==> src/rtl/keypad_pkg.sv <==
`default_nettype none
// ============================================================================
// Module   : keypad_pkg
// Brief    : Shared state encoding, matrix size and helpers for the 4x4 scanner.
// Revision : 1.0 - initial release
// ============================================================================
package keypad_pkg;

  localparam int KP_LINES = 4;

  typedef enum logic [1:0] {
    ST_SCAN     = 2'd0,
    ST_DEBOUNCE = 2'd1,
    ST_HELD     = 2'd2,
    ST_RELEASE  = 2'd3
  } kp_state_t;

  function automatic int kp_max(input int a, input int b);
    return (a > b) ? a : b;
  endfunction

  function automatic logic [KP_LINES-1:0] kp_col_drive(input logic [1:0] col);
    return ~(4'b0001 << col);
  endfunction

  // Lowest-index active-low row wins when several keys share a column.
  function automatic logic [1:0] kp_first_low(input logic [KP_LINES-1:0] rows);
    logic [1:0] idx;
    idx = 2'd0;
    for (int i = KP_LINES - 1; i >= 0; i--) begin
      if (!rows[i]) idx = 2'(i);
    end
    return idx;
  endfunction

endpackage
`default_nettype wire

==> src/rtl/sync_2ff.sv <==
`default_nettype none
// ============================================================================
// Module   : sync_2ff
// Brief    : Generic two-flop synchronizer for asynchronous input buses.
// Revision : 1.0 - initial release
// ============================================================================
module sync_2ff #(
  parameter int               WIDTH   = 1,
  parameter logic [WIDTH-1:0] RST_VAL = '1
) (
  input  logic             clk,
  input  logic             reset_n,
  input  logic [WIDTH-1:0] i_d,
  output logic [WIDTH-1:0] o_q
);

  logic [WIDTH-1:0] r_meta;
  logic [WIDTH-1:0] r_sync;

  always_ff @(posedge clk or negedge reset_n) begin
    if (!reset_n) begin
      r_meta <= RST_VAL;
      r_sync <= RST_VAL;
    end else begin
      r_meta <= i_d;
      r_sync <= r_meta;
    end
  end

  assign o_q = r_sync;

endmodule
`default_nettype wire

==> src/rtl/keypad_scanner.sv <==
`default_nettype none
// ============================================================================
// Module   : keypad_scanner
// Brief    : 4x4 matrix keypad scanner with debounce; optional auto-repeat
//            enabled by defining KEYPAD_REPEAT_EN.
// Revision : 1.0 - initial release
// ============================================================================
module keypad_scanner
  import keypad_pkg::*;
#(
  parameter int SCAN_DIV        = 100000,
  parameter int DEBOUNCE_CYCLES = 2000000,
  parameter int REPEAT_DELAY    = 50000000,
  parameter int REPEAT_PERIOD   = 10000000
) (
  input  logic                clk,
  input  logic                reset_n,
  input  logic [KP_LINES-1:0] row_in,
  output logic [KP_LINES-1:0] col_out,
  output logic [3:0]          key_code,
  output logic                key_valid,
  output logic                key_held
);

  localparam int                 C_CNT_MAX  = kp_max(kp_max(SCAN_DIV, DEBOUNCE_CYCLES), 2);
  localparam int                 C_CNT_W    = $clog2(C_CNT_MAX);
  localparam logic [C_CNT_W-1:0] C_CNT_SAT  = '1;
  localparam logic [C_CNT_W-1:0] C_SCAN_LST = C_CNT_W'(SCAN_DIV - 1);
  localparam logic [C_CNT_W-1:0] C_DEB_LST  = C_CNT_W'(DEBOUNCE_CYCLES - 1);

  logic [KP_LINES-1:0] w_rows_s;
  logic                w_rows_idle;
  logic [C_CNT_W-1:0]  w_cnt_inc;
  logic [1:0]          w_col_nxt;
  logic                w_rep_fire;

  kp_state_t           r_state;
  logic [C_CNT_W-1:0]  r_cnt;
  logic [1:0]          r_col;
  logic [KP_LINES-1:0] r_col_out;
  logic [KP_LINES-1:0] r_pat;
  logic [3:0]          r_code;
  logic                r_valid;
  logic                r_held;

  sync_2ff #(
    .WIDTH   (KP_LINES),
    .RST_VAL ({KP_LINES{1'b1}})
  ) u_row_sync (
    .clk     (clk),
    .reset_n (reset_n),
    .i_d     (row_in),
    .o_q     (w_rows_s)
  );

  assign w_rows_idle = (w_rows_s == {KP_LINES{1'b1}});
  assign w_cnt_inc   = (r_cnt == C_CNT_SAT) ? r_cnt : r_cnt + 1'b1;
  assign w_col_nxt   = r_col + 2'd1;

`ifdef KEYPAD_REPEAT_EN
  localparam int                 C_REP_W   = $clog2(kp_max(kp_max(REPEAT_DELAY, REPEAT_PERIOD), 2));
  localparam logic [C_REP_W-1:0] C_REP_SAT = '1;
  localparam logic [C_REP_W-1:0] C_DLY_LST = C_REP_W'(REPEAT_DELAY - 1);
  localparam logic [C_REP_W-1:0] C_PER_LST = C_REP_W'(REPEAT_PERIOD - 1);

  logic [C_REP_W-1:0] r_rep;
  logic               r_rep_first;

  assign w_rep_fire = (r_state == ST_HELD) && !w_rows_idle &&
                      (r_rep == (r_rep_first ? C_DLY_LST : C_PER_LST));

  // Counter freezes while a release is being debounced and restarts on any return to HELD.
  always_ff @(posedge clk or negedge reset_n) begin
    if (!reset_n) begin
      r_rep       <= '0;
      r_rep_first <= 1'b1;
    end else if (r_state == ST_HELD) begin
      if (w_rep_fire) begin
        r_rep       <= '0;
        r_rep_first <= 1'b0;
      end else if (!w_rows_idle) begin
        r_rep <= (r_rep == C_REP_SAT) ? r_rep : r_rep + 1'b1;
      end
    end else if (r_state != ST_RELEASE || !w_rows_idle) begin
      r_rep       <= '0;
      r_rep_first <= 1'b1;
    end
  end
`else
  logic w_unused_rep;
  assign w_unused_rep = (REPEAT_DELAY != REPEAT_PERIOD);
  assign w_rep_fire   = 1'b0;
`endif

  always_ff @(posedge clk or negedge reset_n) begin
    if (!reset_n) begin
      r_state   <= ST_SCAN;
      r_cnt     <= '0;
      r_col     <= 2'd0;
      r_col_out <= 4'b1110;
      r_pat     <= '1;
      r_code    <= 4'd0;
      r_valid   <= 1'b0;
      r_held    <= 1'b0;
    end else begin
      r_valid <= 1'b0;
      case (r_state)
        ST_SCAN: begin
          if (r_cnt != C_SCAN_LST) begin
            r_cnt <= w_cnt_inc;
          end else begin
            r_cnt <= '0;
            if (w_rows_idle) begin
              r_col     <= w_col_nxt;
              r_col_out <= kp_col_drive(w_col_nxt);
            end else begin
              r_pat   <= w_rows_s;
              r_state <= ST_DEBOUNCE;
            end
          end
        end
        ST_DEBOUNCE: begin
          if (w_rows_s != r_pat) begin
            r_state   <= ST_SCAN;
            r_cnt     <= '0;
            r_col     <= w_col_nxt;
            r_col_out <= kp_col_drive(w_col_nxt);
          end else if (r_cnt == C_DEB_LST) begin
            r_state <= ST_HELD;
            r_cnt   <= '0;
            r_valid <= 1'b1;
            r_code  <= {kp_first_low(r_pat), r_col};
            r_held  <= 1'b1;
          end else begin
            r_cnt <= w_cnt_inc;
          end
        end
        ST_HELD: begin
          if (w_rows_idle) begin
            r_state <= ST_RELEASE;
            r_cnt   <= '0;
          end else if (w_rep_fire) begin
            r_valid <= 1'b1;
          end
        end
        ST_RELEASE: begin
          if (!w_rows_idle) begin
            r_state <= ST_HELD;
            r_cnt   <= '0;
          end else if (r_cnt == C_DEB_LST) begin
            r_state   <= ST_SCAN;
            r_cnt     <= '0;
            r_held    <= 1'b0;
            r_col     <= w_col_nxt;
            r_col_out <= kp_col_drive(w_col_nxt);
          end else begin
            r_cnt <= w_cnt_inc;
          end
        end
        default: r_state <= ST_SCAN;
      endcase
    end
  end

  assign col_out   = r_col_out;
  assign key_code  = r_code;
  assign key_valid = r_valid;
  assign key_held  = r_held;

endmodule
`default_nettype wire

==> config.mk <==
export PLATFORM = asap7
export DESIGN_NAME = keypad_scanner
export DESIGN_NICKNAME = d
export VERILOG_FILES = /design/src/rtl/keypad_pkg.sv /design/src/rtl/sync_2ff.sv /design/src/rtl/keypad_scanner.sv
export SDC_FILE = /design/constraint.sdc
export NUM_CORES = 1
export LEC_CHECK = 0
export BUFFER_PORTS_ARGS = -buffer_cell BUFx2_ASAP7_75t_R
export CORE_ASPECT_RATIO = 0.8
export CORE_MARGIN = 1
export CORE_UTILIZATION = 60
export CORNER = BC
export DETAILED_ROUTE_END_ITERATION = 10
export GPL_TIMING_DRIVEN = 0
export PLACE_DENSITY = 0.92
export SLEW_MARGIN = 20
export SYNTH_ARGS = -nofsm -noshare
export SYNTH_HDL_FRONTEND = slang
export SYNTH_SLANG_ARGS = --single-unit
==> constraint.sdc <==
# times in ps, capacitances in fF
create_clock -name clk -period 357 [get_ports clk]
set_input_delay 17.85 -clock clk [delete_from_list [all_inputs] [get_ports clk]]
set_output_delay 17.85 -clock clk [all_outputs]
set_load 0.5 [all_outputs]
==> flow_summary.json, run 1 <==
{
  "status": "complete, no violations",
  "io_buffer_count": 15,
  "slew_headroom": 0.466,
  "dp_hpwl_um": 395,
  "hold_violations": 0,
  "fin_crit_sh": 0.784,
  "syn_to_final_growth_pct": 17.4,
  "power_density_nw_per_um2": 5810,
  "gr-total-overflow": 0,
  "synth_xor_area_frac": 0.0679,
  "grt_pass1_vias": 2143,
  "worstPathMaxFanout": 9,
  "synth_async_sr_flop_share": 1.00,
  "syn_inst": 235,
  "cts_setup_buffers": 0,
  "synth_top_area_share": 0.503,
  "drtAntennaViolNets": 0,
  "swShare": 0.296,
  "grt_max_degree": 48,
  "cp-start-kind": "flip-flop",
  "die-area_um2": 94.0,
  "cts-buffers-inserted": 5,
  "worst_hold_path_type": "in -> async",
  "synth_largest_area_cell": "DFFASRHQNx1",
  "wl_per_cell_um": 1.50,
  "nNetsFinal": 321,
  "p_int_uw": 170,
  "die_y_um": 8.87,
  "dr.pass1.iters": 2,
  "cts-root-buf": "BUFx2",
  "io_pins": 16,
  "cp.required_ps": 386,
  "r2r_cells": 7,
  "vdd_drop_max_uv": 1440,
  "core_um2": 57.6,
  "drive_gt1_frac": 0.304,
  "synth.avg_cell_area_um2": 0.151,
  "worstPathArrival_ps": 309,
  "fin_skew_ps": 4.01,
  "grtUsageTotal": 0.0762,
  "synthFlopType": "DFFASRHQNx1",
  "antennaDiodeCount": 0,
  "start_util": 0.615,
  "grt_setup_unrepaired": "false",
  "grt_pass1_wl_um": 920,
  "switchingPower_uw": 71.5,
  "mostFrequentLayoutCells": "47 x DFFASRHQNx1, 47 x TIEHIx1, 41 x BUFx2",
  "yosysUniqueCellTypes": 32,
  "ys_top_cells_by_area": "DFFASRHQNx1 50%, AND2x2 4.9%, XNOR2x2 4.5%",
  "die_w_um": 10.6,
  "htree_num_levels": 2,
  "tightest_slew_ps": 171,
  "yosys.area_share.simple": 0.246,
  "cts.sinks": 47,
  "fp-row-count": 25,
  "total_power_uw": 242,
  "setup_viol": 0,
  "clock_latency_ps": 41,
  "netlist_area_um2": 35.4,
  "synth_comb_area_leader": "simple AND/OR/NAND/NOR gates",
  "clk_path_buf_depth": 2,
  "synth_warnings": 1,
  "drt_iter0_drc": 60,
  "drv_cap": 0,
  "leakage_nw": 20.1,
  "routed_wl_um": 548,
  "pwr-share-seq": 0.503,
  "drt-vias-per-instance": 6.46,
  "synth-compound-area-share": 0.117,
  "synth_adder_area_share": 0,
  "clock.fmax_mhz": 3570,
  "min_period_ps": 280,
  "ys_ff_latch": 47,
  "drc": 0,
  "drv_slew": 0,
  "power_frac_comb": 0.063,
  "finalWeightedCongestion": 0.527,
  "pwr-share-clk": 0.433,
  "vias": 2363,
  "worstSetupPathType": "reg -> reg",
  "ys_seq_area_frac": 0.503,
  "cts.clk_slew.worst_paths_ps": 28,
  "cts_tree": "done",
  "worstSetupEndpointType": "flip-flop",
  "setup_tns_ps": 0
}
[registers in the layout (all words and copies together) (netlist names), 2 cells and up]
| signal | count |
|---|---|
| u_row_sync.r_meta | 4 |
| col_out | 4 |
| r_col | 2 |
| r_state | 2 |
| key_code | 4 |
| r_pat | 4 |
| u_row_sync.o_q | 4 |
| r_cnt | 21 |
[path summary, 6_finish.rpt]
check                                          startpoint                        endpoint  slack, ps
min                                               reset_n           r_cnt[16]$_DFFE_PN0P_          5
max                                  r_cnt[1]$_DFFE_PN0P_            r_col[1]$_DFFE_PN0P_         77
max reg2reg                          r_cnt[1]$_DFFE_PN0P_            r_col[1]$_DFFE_PN0P_         77
min in group clk                                row_in[0]  u_row_sync.r_meta[0]$_DFF_PN1_          8
max in group asynchronous                         reset_n     u_row_sync.o_q[2]$_DFF_PN1_        281
min reg2reg                u_row_sync.r_meta[1]$_DFF_PN1_     u_row_sync.o_q[1]$_DFF_PN1_         32
[routing by layer]
| metal | wire length (µm) | up-vias | global-route usage | share of wire |
|---|---|---|---|---|
| M3 | 275 | 174 | 0.151 | 0.50 |
| M4 | 66 | 13 | 0.0295 | 0.12 |
| M1 | - | 900 | - | - |
| M6 | 0 | 0 | 0 | 0 |
| M7 | 0 | - | 0 | 0 |
| M2 | 198 | 1276 | 0.177 | 0.36 |
| M5 | 7 | 0 | 0.0151 | 0.013 |
[through the flow]
| stage | utilization | worst slack, ps | instance area, µm² | std cells | hold WS, ps |
|---|---|---|---|---|---|
| 3_5_place_dp | 0.695 | 84.4 | 40.0 | 346 | 19.0 |
| 3_3_place_gp | 0.695 | 85.5 | 40.0 | 346 | 18.9 |
| 4_1_cts | 0.723 | 78.2 | 41.6 | 366 | 7.18 |
| 5_1_grt | 0.723 | 72.8 | 41.6 | 366 | 5.70 |
| 6_report | 0.723 | 77.0 | 41.6 | 366 | 5.11 |
| 2_1_floorplan | - | 98.3 | 37.5 | 281 | -7.94 |
[Yosys cell counts (all sizes together), types with 8 or more instances]
master and count:
DFFASRHQN 47, INV 36, AND2 20, OR3 16, AND3 10, OAI21 10
OR4 10, XNOR2 10, BUF 9, NAND2 9, OR5 8
[critical path, cell delays in order (launching register included)]
cell         delay, ps
DFFASRHQNx1         57
OR5x1               42
OR5x2               47
OR5x1               37
AO221x1             23
BUFx3               20
NOR2x1              15
XNOR2x2             24
[power groups by stage]
stage / sequential [mW] / combinational [mW] / clock (mW)
floorplan: 0.125 / 0.00671 / 0
global placement: 0.126 / 0.0121 / 0
detailed placement: 0.126 / 0.0122 / 0
CTS: 0.122 / 0.0150 / 0.106
global route: 0.122 / 0.0164 / 0.112
finish: 0.122 / 0.0153 / 0.105
[logic make-up (layout without fill, tap and decap cells)]
logic type      Yosys count  count (layout)
buf+inv                  45              80
flops                    47              47
other cells               1              47
simple gates             91              91
xor+xnor                 15              15
compound gates           36              36
[repair_timing]
| action | in CTS | in global routing |
|---|---|---|
| hold buffers | 12 | 0 |
| gates resized for setup | 0 | 0 |
| hold endpoints to repair | 4 | 0 |
[layout make-up]
type,count,area [µm²]
Inverter,36,1.57
Timing Repair Buffer,27,1.97
Multi-Input combinational cell,142,15.3
Buffer,9,0.744
Clock buffer,8,0.744
Tie cell,47,2.06
Fill cell,282,16.0
Tap cell,50,1.46
Sequential cell,47,17.8
(Power assumes the default switching activity.)
==> run 2, diff against run 1 <==
- CORE_UTILIZATION: 60 -> 55
- PLACE_DENSITY: 0.92 -> 0.89
- clock period: 357 -> 255 ps (I/O delays scaled with it)
==> run 2 against run 1 <==
The flow now finishes with violations (negative hold slack, negative setup slack). Register-to-register slack got worse by 80 ps. Sequential cell count unchanged. Fmax up 8.4%. Count of clock-buffer cells in the layout down 2. Die area rose by 7.2%. Utilization shrank 3.2 points. Sequential power rose by 39%. Critical path depth unchanged. Global-route usage hardly changed. Via count rose by 3.6%. Sequential share of layout area down 1.6 points. Hold slack worse by 6.6 ps. Critical endpoint unchanged. Largest power group unchanged.
==> flow_summary.json, run 2 (synthesis results as in run 1) <==
{
  "hold_slack_ps": -1.53,
  "drt_iter0_drc": 79,
  "r2r_end": "r_col[1]$_DFFE_PN0P_",
  "r2r_start": "r_cnt[1]$_DFFE_PN0P_",
  "power_density_nw_per_um2": 8010,
  "gr-total-overflow": 0,
  "status": "complete, but fails checks",
  "setup_viol": 2,
  "mostFrequentLayoutCells": "47 x DFFASRHQNx1, 47 x TIEHIx1, 38 x BUFx2",
  "critPathSlowestCell": "DFFASRHQNx1",
  "wl_m3_um": 315,
  "clk_path_buf_depth": 2,
  "slew_headroom": 0.467,
  "crit_buf_inv": 1,
  "drt-vias-per-instance": 6.41,
  "cp_cell_sequence": "OR5x1 > OR5x2 > OR5x1 > AO221x1 > BUFx6f > NOR2x2 > XNOR2x2",
  "cts-buffers-inserted": 5,
  "hold_violations": 3,
  "largest_register": "r_cnt",
  "drtAntennaViolNets": 0,
  "io_buffer_count": 15,
  "die_y_um": 9.18,
  "wl_per_cell_um": 1.57,
  "worst_hold_path_type": "in -> async",
  "leakage_nw": 22.6,
  "wl_m4_um": 64,
  "finalWeightedCongestion": 0.532,
  "worstSetupEndpointType": "flip-flop",
  "fp-row-count": 26,
  "drive_gt1_frac": 0.339,
  "tightest_slew_ps": 171,
  "grtUsageTotal": 0.0761,
  "min_period_ps": 258,
  "fillers": 305,
  "cp-start-kind": "flip-flop",
  "r2r_cells": 7,
  "fin_crit_sh": 1.01,
  "io_pins": 16,
  "fin_skew_ps": 5.93,
  "grt_pass1_wl_um": 1010,
  "cts-root-buf": "BUFx2",
  "regArea_um2": 17.8,
  "dr.pass1.iters": 4,
  "multi_input_area_um2": 15.3,
  "routed_wl_um": 601,
  "die-area_um2": 101,
  "htree_num_levels": 2,
  "dp_hpwl_um": 412,
  "grt_max_degree": 48,
  "drc": 0,
  "start_util": 0.567,
  "worstSetupPathType": "reg -> reg",
  "cts.clk_slew.worst_paths_ps": 33,
  "syn_to_final_growth_pct": 22.0,
  "clock.fmax_mhz": 3870,
  "cts.sinks": 47,
  "core_um2": 62.5,
  "startpoint": "r_cnt[1]$_DFFE_PN0P_",
  "vias": 2448,
  "nNetsFinal": 335,
  "violations": "negative hold slack, negative setup slack",
  "wl_m2_um": 212,
  "cts_tree": "done",
  "vdd_drop_max_uv": 2960,
  "cp_top_family": "simple AND/OR/NAND/NOR gates",
  "grt_setup_unrepaired": "true",
  "cp.required_ps": 286,
  "cp-endpoint": "r_col[1]$_DFFE_PN0P_",
  "worstPathArrival_ps": 289,
  "largest_reg_flops": 21,
  "place_ws_ps": -15.2,
  "setup_tns_ps": -3.40,
  "drv_slew": 0,
  "grt_pass1_vias": 2243,
  "drv_cap": 0,
  "antennaDiodeCount": 0,
  "finalWorstSetupSlack_ps": -3.25,
  "cp.depth": 7,
  "worstPathMaxFanout": 9,
  "cp_common_cell": "OR5x1",
  "total_power_uw": 346,
  "clock_latency_ps": 43,
  "max_stage_delay_ps": 48,
  "die_w_um": 11.0,
  "rrSetupSlack_ps": -3
}
-- run 2: report_power, final --
| group | switching [mW] | internal [mW] |
|---|---|---|
| Clock | 0.0936 | 0.0589 |
| Sequential | 0.00107 | 0.169 |
| Combinational | 0.0160 | 0.00826 |
-- run 2: timing repair --
action | 4_1_cts | 5_1_grt
endpoints found under the setup margin | 27 | 25
gates cloned | 0 | 0
resized for setup | 1 | 6
pin swaps | 8 | 3
hold buffers | 12 | 0
setup buffers | 13 | 1
endpoints found under the hold margin | 4 | 0
-- run 2: cell type report --
cell class,instances,area share
tie cells,47,0.0476
multi-input cells,142,0.355
well taps,52,0.0351
inverters,36,0.0364
repair buffers,41,0.0766
plain buffers,9,0.0196
flip-flops and latches,47,0.412
clock inverters,2,0.00405
clock buffers,6,0.0138
-- run 2: worst reg2reg max path, delay by kind of cell (launching register included) --
family	cells	stage delay, ps
simple gates	4	135
xor+xnor	1	22
buf+inv	1	17
compound gates	1	26
flops	1	48
-- run 2: worst min-delay path by stage --
stage | to | depth (start not counted) | slack, ps | startpoint
2_1_floorplan | col_out[1]$_DFFE_PN1P_ | 0 | -13 | reset_n
5_1_grt | key_held$_DFFE_PN0P_ | 1 | 0.1 | reset_n
3_3_place_gp | u_row_sync.r_meta[1]$_DFF_PN1_ | 1 | 14 | row_in[1]
6_report | key_held$_DFFE_PN0P_ | 1 | -2 | reset_n
4_1_cts | u_row_sync.r_meta[0]$_DFF_PN1_ | 4 | 2 | row_in[0]
3_5_place_dp | u_row_sync.r_meta[3]$_DFF_PN1_ | 1 | 14 | row_in[3]
-- run 2: through the flow --
step	std cells	util	instance area (µm²)
final	382	0.691	43.2
after detailed placement	348	0.642	40.2
after global placement	348	0.642	40.2
after global routing	382	0.691	43.2
after CTS	381	0.687	43.0
after floorplan	281	-	37.6
-- run 2: layer usage --
layer,up-vias,part of all wire,global-route usage
M7,-,0,0
M6,0,0,0
M5,0,0.015,0.0156
M4,15,0.11,0.0247
M3,185,0.52,0.158
M2,1320,0.35,0.170
M1,928,-,-
